===== src/rtl/detect_pkg.sv =====
// Shared types and helpers for the serial pattern detector.
// Overlap mode is selected with the DETECT_OVERLAP_EN macro.
package detect_pkg;

  typedef enum logic [1:0] {
    IDLE = 2'd0,
    RUN  = 2'd1,
    DONE = 2'd2
  } state_t;

  localparam int DEF_MAX_LEN = 8;
  localparam int DEF_CNT_W   = 8;

  function automatic logic [4:0] clamp_len(
    input logic [4:0] len,
    input logic [4:0] max_len
  );
    logic [4:0] r;
    r = len;
    if (len == 5'd0) r = 5'd1;
    else if (len > max_len) r = max_len;
    return r;
  endfunction

endpackage


===== src/rtl/detect_shreg.sv =====
// History shift register plus saturating count of bits seen.
// Clear has priority over shift.
module detect_shreg
  import detect_pkg::*;
#(
  parameter int MAX_LEN = DEF_MAX_LEN
) (
  input  logic               clk,
  input  logic               reset,
  input  logic               i_clear,
  input  logic               i_shift,
  input  logic               i_bit,
  input  logic [4:0]         i_len,
  output logic [MAX_LEN-1:0] o_hist,
  output logic [4:0]         o_seen
);

  logic [MAX_LEN-1:0] r_hist;
  logic [4:0]         r_seen;

  always_ff @(posedge clk or posedge reset) begin
    if (reset) begin
      r_hist <= '0;
      r_seen <= '0;
    end else if (i_clear) begin
      r_hist <= '0;
      r_seen <= '0;
    end else if (i_shift) begin
      r_hist <= {r_hist[MAX_LEN-2:0], i_bit};
      if (r_seen < i_len) r_seen <= r_seen + 5'd1;
    end
  end

  assign o_hist = r_hist;
  assign o_seen = r_seen;

endmodule


===== src/rtl/detect_ctrl.sv =====
// Serial pattern detector: FSM, config latch, comparator, match counter.
// Define DETECT_OVERLAP_EN to keep history after a match (overlapping hits).
module detect_ctrl
  import detect_pkg::*;
#(
  parameter int MAX_LEN = DEF_MAX_LEN,
  parameter int CNT_W   = DEF_CNT_W
) (
  input  logic               clk,
  input  logic               reset,
  input  logic               start,
  input  logic               stop,
  input  logic [MAX_LEN-1:0] cfg_pattern,
  input  logic [4:0]         cfg_len,
  input  logic [CNT_W-1:0]   cfg_target,
  input  logic               s_valid,
  input  logic               s_bit,
  output logic               s_ready,
  output logic               match,
  output logic [CNT_W-1:0]   match_cnt,
  output logic               busy,
  output logic               done
);

  state_t r_state, w_next;

  logic [MAX_LEN-1:0] r_pat;
  logic [4:0]         r_len;
  logic [CNT_W-1:0]   r_tgt;
  logic [CNT_W-1:0]   r_cnt;
  logic               r_match;

  logic [MAX_LEN-1:0] w_hist;
  logic [4:0]         w_seen;
  logic [MAX_LEN-1:0] w_cand;
  logic [MAX_LEN-1:0] w_mask;
  logic [CNT_W-1:0]   w_cnt_inc;
  logic               w_start;
  logic               w_acc;
  logic               w_hit;
  logic               w_clr;
  logic               w_tgt_hit;

  assign w_start = start & ~stop;
  assign s_ready = (r_state == RUN) & ~stop;
  // A start in RUN restarts the scan and drops the offered bit.
  assign w_acc   = s_valid & s_ready & ~start;

  assign w_cand = {w_hist[MAX_LEN-2:0], s_bit};

  always_comb begin
    w_mask = '0;
    for (int i = 0; i < MAX_LEN; i++)
      w_mask[i] = (i < int'(r_len));
  end

  assign w_hit = w_acc
    & (({1'b0, w_seen} + 6'd1) >= {1'b0, r_len})
    & (((w_cand ^ r_pat) & w_mask) == '0);

  assign w_cnt_inc = (&r_cnt) ? r_cnt
    : r_cnt + {{(CNT_W-1){1'b0}}, 1'b1};
  assign w_tgt_hit = w_hit & (r_tgt != '0) & (w_cnt_inc == r_tgt);

`ifdef DETECT_OVERLAP_EN
  assign w_clr = w_start;
`else
  assign w_clr = w_start | w_hit;
`endif

  detect_shreg #(
    .MAX_LEN(MAX_LEN)
  ) u_shreg (
    .clk     (clk),
    .reset   (reset),
    .i_clear (w_clr),
    .i_shift (w_acc),
    .i_bit   (s_bit),
    .i_len   (r_len),
    .o_hist  (w_hist),
    .o_seen  (w_seen)
  );

  always_ff @(posedge clk or posedge reset) begin
    if (reset) r_state <= IDLE;
    else       r_state <= w_next;
  end

  always_comb begin
    w_next = r_state;
    unique case (r_state)
      IDLE: if (w_start) w_next = RUN;
      RUN: begin
        if (stop)           w_next = IDLE;
        else if (start)     w_next = RUN;
        else if (w_tgt_hit) w_next = DONE;
      end
      DONE: begin
        if (stop)       w_next = IDLE;
        else if (start) w_next = RUN;
      end
      default: w_next = IDLE;
    endcase
  end

  always_ff @(posedge clk or posedge reset) begin
    if (reset) begin
      r_pat   <= '0;
      r_len   <= '0;
      r_tgt   <= '0;
      r_cnt   <= '0;
      r_match <= 1'b0;
    end else begin
      r_match <= w_hit;
      if (w_start) begin
        r_pat <= cfg_pattern;
        r_len <= clamp_len(cfg_len, 5'(MAX_LEN));
        r_tgt <= cfg_target;
        r_cnt <= '0;
      end else if (w_hit) begin
        r_cnt <= w_cnt_inc;
      end
    end
  end

  assign match     = r_match;
  assign match_cnt = r_cnt;
  assign busy      = (r_state == RUN);
  assign done      = (r_state == DONE);

endmodule


===== config.mk =====
export PLATFORM = ihp-sg13g2
export DESIGN_NAME = detect_ctrl
export DESIGN_NICKNAME = d
export VERILOG_FILES = /design/src/rtl/detect_pkg.sv /design/src/rtl/detect_shreg.sv /design/src/rtl/detect_ctrl.sv
export SDC_FILE = /design/constraint.sdc
export NUM_CORES = 1
export LEC_CHECK = 0
export BUFFER_PORTS_ARGS = -buffer_cell sg13g2_buf_2
export CAP_MARGIN = 20
export CORE_MARGIN = 30
export CORE_UTILIZATION = 45
export CTS_BUF_LIST = sg13g2_buf_2 sg13g2_buf_4 sg13g2_buf_8
export CTS_CLUSTER_DIAMETER = 60
export CTS_CLUSTER_SIZE = 5
export DETAILED_ROUTE_END_ITERATION = 10
export PLACE_DENSITY = 0.69
export SLEW_MARGIN = 20
export SYNTH_ARGS = -nofsm -noshare
export SYNTH_HDL_FRONTEND = slang
export SYNTH_SLANG_ARGS = --single-unit
export TNS_END_PERCENT = 20

===== constraint.sdc =====
create_clock -name clk -period 1.4 [get_ports clk]
set_input_delay 0.28 -clock clk [delete_from_list [all_inputs] [get_ports clk]]
set_output_delay 0.28 -clock clk [all_outputs]
set_load 0.1 [all_outputs]

Word level (Yosys, flattened, before mapping). Index checks and enable logic that the tools add are counted.

Input bits: 27. Logic and storage cells: 68. Flip-flop bits (word level): 44.

Bitwise gates (word level): 13. Reductions and logical operators: 10. Magnitude comparators: 11. Eq/ne operators: 6. $add $sub $neg: 3. Multiplexer cells: 17.

Operators with widths (count): two-way mux 5 bit (5); two-way mux 8 bit (3); < comparator 3 x 5 -> 1 bit, first input constant (4); two-way mux 7 bit (2); two-way mux 2 bit (6); < comparator 1 x 5 -> 1 bit, first input constant (2); < comparator 2 x 5 -> 1 bit, first input constant (2); adder 8 x 1 -> 8 bit, second input constant (1); AND 1 bit (8); AND 8 bit (1); equality test 8 bit (1); zero test 8 bit (1); AND reduction 8 bit (1); nonzero test 8 bit (1); XOR 8 bit (1); adder 5 x 1 -> 6 bit, second input constant (1); greater-or-equal comparator 6 x 5 -> 1 bit (1); case mux 2 bit (3 select lines) (1); nonzero test 2 bit (3); adder 5 x 1 -> 5 bit, second input constant (1); > comparator 5 x 4 -> 1 bit, second input constant (1); zero test 5 bit (1); < comparator 5 bit (1); != test 4 x 3 -> 1 bit, second input constant (1); 9 further kinds (10).

Longest topological paths before layout. Gate-level depths: netlist (run 1).

Depth in word-level cells: 12. Mapped depth: 10. Gate-level depth less buffers: 7.

Modules after synthesis. Synthesis (run 1) repeated with hierarchy kept, for this count alone.

Cells, all modules: 314. Area total of the unflattened synthesis: 4942.2 sq um.

Modules (own cells, without submodules): detect_ctrl (sequential area each 1518.7 sq um, instances 1, area each 3732.0 sq um, cells each 237); detect_shreg (sequential area each 636.9 sq um, instances 1, area each 1210.2 sq um, cells each 77).

Worst setup path before layout (run 1). Ideal clock, no wire load.

Kind: register to register. Start point: register r_cnt[0] (netlist: match_cnt[0]). End point: register r_state[1]. Library setup time: 122 ps. Cell stages (with the launch flop): 9. Arrival time: 1557 ps. Data required time: 1278 ps. Slack: -279 ps. Buffers on the path: 1. Period minus slack after synthesis: 1679 ps. Cell sequence: dfrbpq_1 -> buf_2 -> nand4_1 -> a21oi_1 -> a21oi_1 -> xor2_1 -> nor4_1 -> and4_1 -> a21o_1.

Cells in the longest elaborated chain, start to end: 6. Elaborated cells on any way between the ends: 7. Classes of those cells: 1 x add/sub; 2 x eq/ne; 1 x mux; 1 x bitwise; 2 x reduce/logical.

Ends and longest elaborated chain: start: declaration (RTL line detect_ctrl.sv:30) `logic [CNT_W-1:0] r_cnt;`; start signal: assignment (RTL line detect_ctrl.sv:121) `r_cnt <= w_cnt_inc;`; adder 8 x 1 -> 8 bit or AND reduction 8 bit (tied branches) (RTL line detect_ctrl.sv:62, detect_ctrl.sv:61); two-way mux 8 bit * (RTL line detect_ctrl.sv:61) `assign w_cnt_inc = (&r_cnt) ? r_cnt`; equality test 8 bit * (RTL line detect_ctrl.sv:63) `assign w_tgt_hit = w_hit & (r_tgt != '0) & (w_cnt_inc == r_tgt);`; AND 1 bit * (RTL line detect_ctrl.sv:63); != test 4 x 3 -> 1 bit (no line) *; AND reduction 3 bit (no line) *; end signal: assignment (RTL line detect_ctrl.sv:86) `else r_state <= w_next;`; end: declaration (RTL line detect_ctrl.sv:25) `state_t r_state, w_next;`.

Mark *: on every way between the ends. The rest lies on a longest branch, timed or not. A chain may end at the register's enable or synchronous reset.

Final worst setup path (run 1). Same ends and word-level chain as after synthesis.

==> flow_summary.json, run 1 <==
{
  "outcome": "finished, final reports clean",
  "netlist_area_mm2": 0.004590,
  "dp_hpwl_mm": 7.309,
  "ys_ff_latch": 43,
  "first_pass_iters": 4,
  "ys_warn_count": 1,
  "grt_max_degree": 9,
  "start_util_pct": 46.56,
  "dieArea_mm2": 0.02592,
  "crit_top_cell": "buf_1",
  "max_clock_freq_ghz": 0.7160,
  "max_stage_delay_ps": 240,
  "powerDensity_mw_per_mm2": 478.0,
  "cp.arrival_ps": 1520,
  "holdCritStartpoint": "cfg_target[3]",
  "drv_fanout": 0,
  "clockRootBuffer": "buf_4",
  "crit_fanout": 4,
  "globalplace.congestion": 0.5239,
  "cts_tree": "done",
  "synth_top_cell_by_area": "dfrbpq_1",
  "clk_latency_ps": 230,
  "grt_util_all_layers_pct": 4.888,
  "reg2regPathDepth": 8,
  "vias": 2230,
  "ys_seq_area_share_pct": 45.89,
  "vias_per_cell": 5.915,
  "min_period_over_period_pct": 99.76,
  "startpoint_type": "flip-flop",
  "whs_endpoint": "r_tgt[3]",
  "cp.required_ps": 1520,
  "ir_drop_mv": 5.964,
  "grt_overflow": 0,
  "wl_per_cell_um": 24.39,
  "worstSetupPathType": "reg2reg",
  "die_height_um": 161,
  "slowest_stage": "and4_1",
  "wl_mm": 9.196,
  "clock_path_buffers": 2,
  "leakagePower_nw": 298.2,
  "metal4_wirelength_um": 152,
  "hold_buffers": 0,
  "drive_above_1_share_pct": 22.02,
  "grt_pass1_wl_mm": 14.49,
  "tightest_slew_ps": 285.7,
  "hold_viol_final": 0,
  "multi_input_area_mm2": 0.002292,
  "seq_area_mm2": 0.002125,
  "crit_path_end_kind": "flip-flop",
  "clkTransAtPathRegs_ps": 50,
  "rows": 26,
  "cp_cell_sequence": "buf_1, nand4_1, a21oi_2, buf_1, o21ai_1, a221oi_1, and4_1, a21o_1",
  "maxSlewViolCount": 0,
  "portBuffers": 38,
  "holdPathStages": 3,
  "wl_metal3_mm": 4.532,
  "cts.sinks": 43,
  "antenna_found_initial": 0,
  "setup_viol": 0,
  "nWellTaps": 0,
  "rsz0062_at_grt": "true",
  "syn_area_per_cell_um2": 16.63,
  "finClkSkew_ps": 5.650,
  "reg2reg_from": "match_cnt[0]",
  "yosysTopAreaCellShare_pct": 45.89,
  "grt_pass1_vias": 2363,
  "synthTopCellsByArea": "dfrbpq_1 (46%), mux2_1 (6.7%), a21oi_1 (5.5%)",
  "cts_made_buffers": 9,
  "core-area_mm2": 0.009859,
  "drtIter0Drc": 154,
  "ios": 39,
  "wl_metal2_mm": 4.507,
  "nNetsFinal": 401,
  "hold-worst-slack_ps": 213.3,
  "ys_types": 34,
  "reg2reg_slack_ps": 3,
  "die_w_um": 161,
  "place_worst_setup_slack_ps": -45.25,
  "syn-num-nets": 303,
  "syn_inst": 276,
  "r2r-end": "r_state[1]",
  "fillers": 561,
  "drcViolationCount": 0,
  "period_needed_ps": 1397,
  "hp-class": "in2reg",
  "syn2layout_area_growth_pct": 19.41,
  "antenna_cells": 0,
  "drtAntennaViolNets": 0,
  "worst_slack_ps": 3.393,
  "h-tree-depth": 3,
  "maxCapViolations": 0,
  "relSlewSlack_pct": 88.60
}
## power by group
| part | internal [mW] | switching, mW |
|---|---|---|
| sequential | 1.75 | 0.0511 |
| clock | 0.247 | 0.279 |
| combinational | 0.148 | 0.145 |
## worst max-delay path, delay by kind of cell, from the launching register on
family          cells  cell delay, ps
compound gates      4             470
buf+inv             2             210
flops               1             190
simple gates        2             430
## how the worst max path moves through the flow
stage	start	end	slack, ps	depth (start not counted)
floorplan	r_state[0]	u_shreg.o_seen[1]	-260	9
global route	match_cnt[0]	r_state[1]	-80	8
detailed placement	r_len[3]	u_shreg.o_seen[1]	-50	7
CTS	match_cnt[0]	r_state[1]	20	8
finish	match_cnt[0]	r_state[1]	3	8
global placement	stop	match_cnt[5]	-1	8
## cells in the final DEF (no fill, tap or decap), drive strengths merged
cell type    n
nand3b       1
a21oi       29
or3          1
a221oi       5
and4         8
buf        109
o21ai       14
or4          2
nand2       27
nor4         8
and3         2
dfrbpq      43
nor2        17
inv         18
nor2b       11
a22oi        7
and2         7
xor2         9
xnor2        6
nand2b       6
nand3        9
nor3         9
or2          2
mux2        17
a21o         9
nand4        1
## logic make-up after synthesis
family	after synthesis	share of synthesized area, %
DFF	43	45.89
buffers and inverters	26	5.218
xor gates and xnor gates	15	4.743
AOI/OAI and AO/OA	64	14.34
and+or+nand+nor	111	23.08
muxes	17	6.720
## state kept, by name, summed over array words and instances (netlist names)
| name | cells |
|---|---|
| r_state | 2 |
| r_tgt | 8 |
| r_pat | 8 |
| match_cnt | 8 |
| r_len | 4 |
| match | 1 |
| u_shreg.o_hist | 7 |
| u_shreg.o_seen | 5 |
## metrics by stage
stage               area [um2]  utilization, %  power [mW]  cells  setup TNS (ps)
global route              5481           55.59       2.719    377          -620.8
global placement          5178           52.52       2.091    354          -1.482
finish                    5481           55.59       2.620    377               0
floorplan                 4605               -       2.014    276           -3970
CTS                       5351           54.27       2.627    369               0
detailed placement        5178           52.52       2.099    354          -356.8
## layout make-up
class	count	area share, %
Inverter	13	1.291
Clock buffer	9	2.383
Sequential cell	43	38.76
Multi-Input combinational cell	207	41.81
Timing Repair Buffer	100	15.26
Clock inverter	5	0.4965
## metal layers
| metal | part of all wire [%] | track usage, % |
|---|---|---|
| Metal2 | 49 | 11.35 |
| Metal3 | 49 | 8.480 |
| Metal4 | 1.7 | 0.01730 |
| Metal5 | 0.043 | 0 |
## synthesized netlist by cell type
cell type	count
nand2_1	25
nand4_1	1
or3_1	1
a221oi_1	5
nand2b_1	6
nand3b_1	1
mux2_1	17
and2_1	7
nor3_2	1
or4_1	2
nor2b_1	9
nand2_2	2
xor2_1	9
buf_2	2
nor4_2	2
a21oi_1	28
and3_1	2
o21ai_1	14
nor2b_2	2
inv_1	13
a21o_1	9
buf_8	3
dfrbpq_1	43
or2_2	2
nor2_1	17
buf_1	5
a22oi_1	7
buf_4	3
a21oi_2	1
xnor2_1	6
nor3_1	8
and4_1	8
nor4_1	6
nand3_1	9
## timing repair
item | in CTS | in global routing
pin swaps | 1 | 17
cloned | 0 | 0
setup endpoints to repair | 18 | 22
gates resized for setup | 3 | 16
setup buffers | 1 | 8
(Power assumes the default switching activity.)
==> inputs of run 2 (changes only) <==
- PLACE_DENSITY: 0.69 -> 0.75
==> flow_summary.json, run 2 (same netlist as run 1, synthesis figures left out) <==
{
  "vias_per_cell": 6.340,
  "grt_max_degree": 9,
  "worstSetupPathType": "reg2reg",
  "reg2reg_from": "r_len[3]",
  "clock_path_buffers": 2,
  "wl_mm": 9.912,
  "cts.sinks": 43,
  "period_needed_ps": 1444,
  "setup_viol": 6,
  "maxSlewViolCount": 0,
  "dp_hpwl_mm": 7.600,
  "grt-busiest-layer": "Metal2",
  "tightest_slew_ps": 271.4,
  "start_util_pct": 46.56,
  "seqPwrFrac_pct": 68.5,
  "grt.metal4_usage_pct": 0.1038,
  "grt_util_all_layers_pct": 5.062,
  "fin_cells": 371,
  "core-area_mm2": 0.009859,
  "use_metal2_pct": 12.42,
  "cts_tree": "done",
  "crit_path_end_kind": "flip-flop",
  "p_clk_share_pct": 19.8,
  "hold_buffers": 0,
  "clk_latency_ps": 230,
  "cp-endpoint": "u_shreg.o_seen[1]",
  "r2r-end": "u_shreg.o_seen[1]",
  "grtUsagemetal3_pct": 8.198,
  "vias": 2352,
  "finClkSkew_ps": 3.233,
  "grt_overflow": 0,
  "drcViolationCount": 0,
  "drive_above_1_share_pct": 25.88,
  "die_w_um": 161,
  "wl_per_cell_um": 26.72,
  "grt_pass1_wl_mm": 15.02,
  "p_int_mw": 2.146,
  "startpoint_type": "flip-flop",
  "switchingPower_uw": 484.3,
  "antenna_found_initial": 0,
  "ir_drop_mv": 4.708,
  "leakagePower_nw": 296.6,
  "cp.arrival_ps": 1560,
  "antenna_cells": 0,
  "rsz0062_at_grt": "true",
  "worst_slack_ps": -43.82,
  "cts_made_buffers": 9,
  "dp.cells": 347,
  "max_clock_freq_ghz": 0.6926,
  "globalplace.congestion": 0.5035,
  "crit_fanout": 8,
  "die_height_um": 161,
  "h-tree-depth": 3,
  "outcome": "finished with violations",
  "ios": 39,
  "finalSetupTns_ps": -175.4,
  "mostFrequentLayoutCell": "buf_2",
  "drtAntennaViolNets": 0,
  "reg2reg_slack_ps": -40,
  "drv_fanout": 0,
  "hp-class": "in2reg",
  "drtIter0Drc": 149,
  "nNetsFinal": 395,
  "grt_pass1_vias": 2379,
  "dieArea_mm2": 0.02592,
  "syn2layout_area_growth_pct": 20.12,
  "holdCritStartpoint": "cfg_target[3]",
  "rows": 26,
  "place_area_mm2": 0.005133,
  "layout_common_cells": "buf_2 (46), buf_1 (42), dfrbpq_1 (33)",
  "clockRootBuffer": "buf_4",
  "clkTransAtPathRegs_ps": 50,
  "violations": "setup timing",
  "nWellTaps": 0,
  "maxCapViolations": 0,
  "hold_viol_final": 0,
  "reg2regPathDepth": 8,
  "p_comb_share_pct": 11.7,
  "first_pass_iters": 4,
  "powerDensity_mw_per_mm2": 477.0,
  "p_sw_share_pct": 18.41,
  "final_core_utilization_pct": 55.93,
  "crit_path_start": "r_len[3]",
  "cp.required_ps": 1510,
  "portBuffers": 38,
  "min_period_over_period_pct": 103.1,
  "relSlewSlack_pct": 89.18,
  "final_area_mm2": 0.005514
}
-- run 2: cell types whose count changed in the layout (fill, tap and decap cells not counted), moves of 4 or more --
cell and delta:
buf_4 +5, a21oi_1 -4, buf_1 -13, nor4_2 +4
a21oi_2 +4, nor4_1 -4
-- run 2: what timing repair did --
action / 4_1_cts / 5_1_grt
setup endpoints to repair: 22 / 22
pin swaps: 4 / 24
resized for setup: 7 / 21
setup buffers: 4 / 6
-- run 2: layer usage --
layer	vias to the layer above	routed length, um	part of all wire [%]
Metal2	1081	5197	52
Metal1	1198	-	-
Metal5	-	15	0.15
Metal3	70	4377	44
Metal4	3	321	3.2
-- run 2: through the flow --
| step | hold slack (ps) | worst slack [ps] | total power [mW] |
|---|---|---|---|
| floorplan | 263.8 | -256.8 | 2.014 |
| global placement | 287.6 | -32.91 | 2.093 |
| CTS | 205.9 | -0.03364 | 2.629 |
| finish | 216.6 | -43.82 | 2.630 |
| detailed placement | 286.2 | -81.39 | 2.105 |
| global route | 206.9 | -110.1 | 2.719 |
-- run 2: layout make-up --
type                       instances  area (um2)
fill                             571        4345
clock inverter                     5       27.22
clock buffer                       9       130.6
timing repair buffer              94       818.3
inverter                          13       70.76
multi-input combinational        207        2342
sequential                        43        2125
-- run 2: how the worst min path moves through the flow --
stage               slack [ps]  cells after the start                 to
floorplan                  260                      1  u_shreg.o_seen[4]
global route               210                      3           r_tgt[3]
CTS                        210                      3           r_tgt[3]
detailed placement         290                      1  u_shreg.o_seen[4]
finish                     220                      3           r_tgt[3]
global placement           290                      1  u_shreg.o_seen[4]
-- run 2: critical path, cell delays in order (launching register included) --
cell	delay (ps)
dfrbpq_2	230
nand2b_1	100
and4_1	130
or4_1	210
a221oi_1	150
buf_2	130
o21ai_1	110
a21oi_2	130
a21o_1	130
-- run 2: power groups by stage --
| stage | Combinational, mW | Sequential, mW | Clock, mW |
|---|---|---|---|
| after floorplan | 0.212 | 1.80 | 0 |
| after global placement | 0.278 | 1.82 | 0 |
| after detailed placement | 0.287 | 1.82 | 0 |
| after CTS | 0.294 | 1.80 | 0.537 |
| after global routing | 0.335 | 1.81 | 0.577 |
| final | 0.308 | 1.80 | 0.521 |
==> inputs of run 3 (changes only) <==
- CELL_PAD_IN_SITES_DETAIL_PLACEMENT: not set -> 2
- CELL_PAD_IN_SITES_GLOBAL_PLACEMENT: not set -> 2
- CORE_UTILIZATION: 45 -> 35
- PLACE_DENSITY: 0.75 -> 0.84
==> flow_summary.json, run 3 (same netlist as run 1, synthesis figures left out) <==
{
  "rsz0062_at_grt": "true",
  "drtIter0Drc": 132,
  "clock_path_buffers": 2,
  "reg2regPathDepth": 10,
  "grt_overflow": 0,
  "place_worst_setup_slack_ps": -118.8,
  "clk_latency_ps": 240,
  "ios": 39,
  "wl_mm": 12.50,
  "startpoint_type": "flip-flop",
  "cp_cell_sequence": "buf_8, nor4_2, nand2b_1, buf_1, nand3_1, or4_1, buf_1, o21ai_1, a21oi_2, a21o_1",
  "grt_max_degree": 9,
  "fillers": 867,
  "clkTransAtPathRegs_ps": 50,
  "antenna_found_initial": 0,
  "p_int_mw": 2.185,
  "max_stage_delay_ps": 270,
  "holdPathStages": 3,
  "min_period_over_period_pct": 117.7,
  "fin_cells": 394,
  "violations": "setup timing",
  "whs_endpoint": "r_tgt[3]",
  "drtAntennaViolNets": 0,
  "grt_pass1_wl_mm": 17.86,
  "wl_per_cell_um": 31.72,
  "cp.required_ps": 1520,
  "maxCapViolations": 0,
  "reg2reg_from": "r_len[3]",
  "reg2reg_slack_ps": -250,
  "vias_per_cell": 6.261,
  "cts_made_buffers": 9,
  "crit_fanout": 7,
  "slowest_stage": "or4_1",
  "p_sw_share_pct": 20.21,
  "outcome": "finished with violations",
  "period_needed_ps": 1647,
  "cp_top_family": "simple AND/OR/NAND/NOR gates",
  "crit_path_end_kind": "flip-flop",
  "finalSetupTns_ps": -3934,
  "ir_drop_mv": 5.089,
  "hold_viol_final": 0,
  "tightest_slew_ps": 280.6,
  "die_height_um": 174.5,
  "first_pass_iters": 5,
  "h-tree-depth": 3,
  "nWellTaps": 0,
  "finClkSkew_ps": 8.383,
  "drive_above_1_share_pct": 24.62,
  "clockRootBuffer": "buf_4",
  "powerDensity_mw_per_mm2": 480.2,
  "cts_tree": "done",
  "rows": 30,
  "antenna_cells": 0,
  "relSlewSlack_pct": 88.81,
  "p_clk_share_pct": 21.0,
  "cts.sinks": 43,
  "start_util_pct": 35.43,
  "dp.cells": 368,
  "total_power_mw": 2.738,
  "die_w_um": 174.5,
  "p_comb_share_pct": 13.1,
  "portBuffers": 38,
  "globalplace.congestion": 0.4931,
  "grt_pass1_vias": 2551,
  "setup_viol": 22,
  "core-area_mm2": 0.01295,
  "worstSetupPathType": "reg2reg",
  "switchingPower_uw": 553.4,
  "mostFrequentLayoutCell": "buf_1",
  "worst_slack_ps": -247.4,
  "max_clock_freq_ghz": 0.6070,
  "nNetsFinal": 417,
  "drcViolationCount": 0,
  "drv_fanout": 0,
  "layout_common_cells": "buf_1 (59), buf_2 (50), dfrbpq_1 (33)",
  "holdCritStartpoint": "cfg_target[3]",
  "r2r-end": "u_shreg.o_seen[3]",
  "syn2layout_area_growth_pct": 24.23,
  "dieArea_mm2": 0.03046,
  "seqPwrFrac_pct": 66.0,
  "maxSlewViolCount": 0,
  "leakagePower_nw": 474.1,
  "crit_buf_inv": 3,
  "grt_util_all_layers_pct": 5.183,
  "final_core_utilization_pct": 44.02,
  "hp-class": "in2reg",
  "cp.arrival_ps": 1770,
  "crit_top_cell": "buf_1",
  "vias": 2467,
  "dp_hpwl_mm": 9.284
}
[run 3: cell count changes in the layout (fill, tap and decap cells not counted), moves of 2 or more]
cell     before  now
buf_1        42   59
a21oi_1      22   27
a21oi_2       7    2
buf_2        46   50
buf_8         1    5
buf_4        14   12
[run 3: metal layers]
layer   routed length (um)  global-route usage, %
Metal2                7630                  14.57
Metal5                   0                      0
Metal4                 382                 0.1302
Metal3                4484                  6.918
[run 3: how the worst max path moves through the flow]
stage	cells past startpoint	slack [ps]	to	start
after floorplan	9	-260	u_shreg.o_seen[1]	r_state[0]
after global placement	9	-80	u_shreg.o_seen[3]	stop
after detailed placement	9	-120	u_shreg.o_seen[3]	stop
after CTS	10	-10	u_shreg.o_seen[0]	r_len[2]
after global routing	11	-280	u_shreg.o_seen[3]	r_len[3]
final	10	-250	u_shreg.o_seen[3]	r_len[3]
[run 3: what timing repair did]
| action | 4_1_cts | 5_1_grt |
|---|---|---|
| setup buffers | 5 | 6 |
| gates resized for setup | 14 | 10 |
| hold buffers | 0 | 0 |
| pin swaps | 4 | 11 |
| setup endpoints to repair | 22 | 22 |
[run 3: worst reg2reg max path: cells and delay by family, from the launching register on]
kind | cells | stage delay [ps]
AND/OR/NAND/NOR | 4 | 630
AO/OA/AOI/OAI | 3 | 400
buffers and inverters | 3 | 290
flip-flops | 1 | 230
[run 3: cell type report]
class,instances,area [um2],area share [%]
flip-flops and latches,43,2125,37.26
multi-input cells,207,2306,40.44
clock buffers,10,139.7,2.450
clock inverters,5,27.22,0.4773
inverters,13,70.76,1.241
repair buffers,116,1034,18.14
[run 3: metrics by stage]
| stage | hold slack, ps | area, um2 |
|---|---|---|
| after detailed placement | 295.9 | 5329 |
| after global routing | 184.3 | 5703 |
| after CTS | 202.4 | 5585 |
| final | 217.7 | 5703 |
| after global placement | 280.7 | 5329 |
| after floorplan | 263.8 | 4605 |
[run 3: power groups by stage]
stage                     logic (mW)  clock network, mW  registers, mW
after floorplan                0.212                  0           1.80
final                          0.358              0.574           1.81
after CTS                      0.327              0.588           1.80
after detailed placement       0.319                  0           1.82
after global placement         0.306                  0           1.82
after global routing           0.385              0.656           1.81
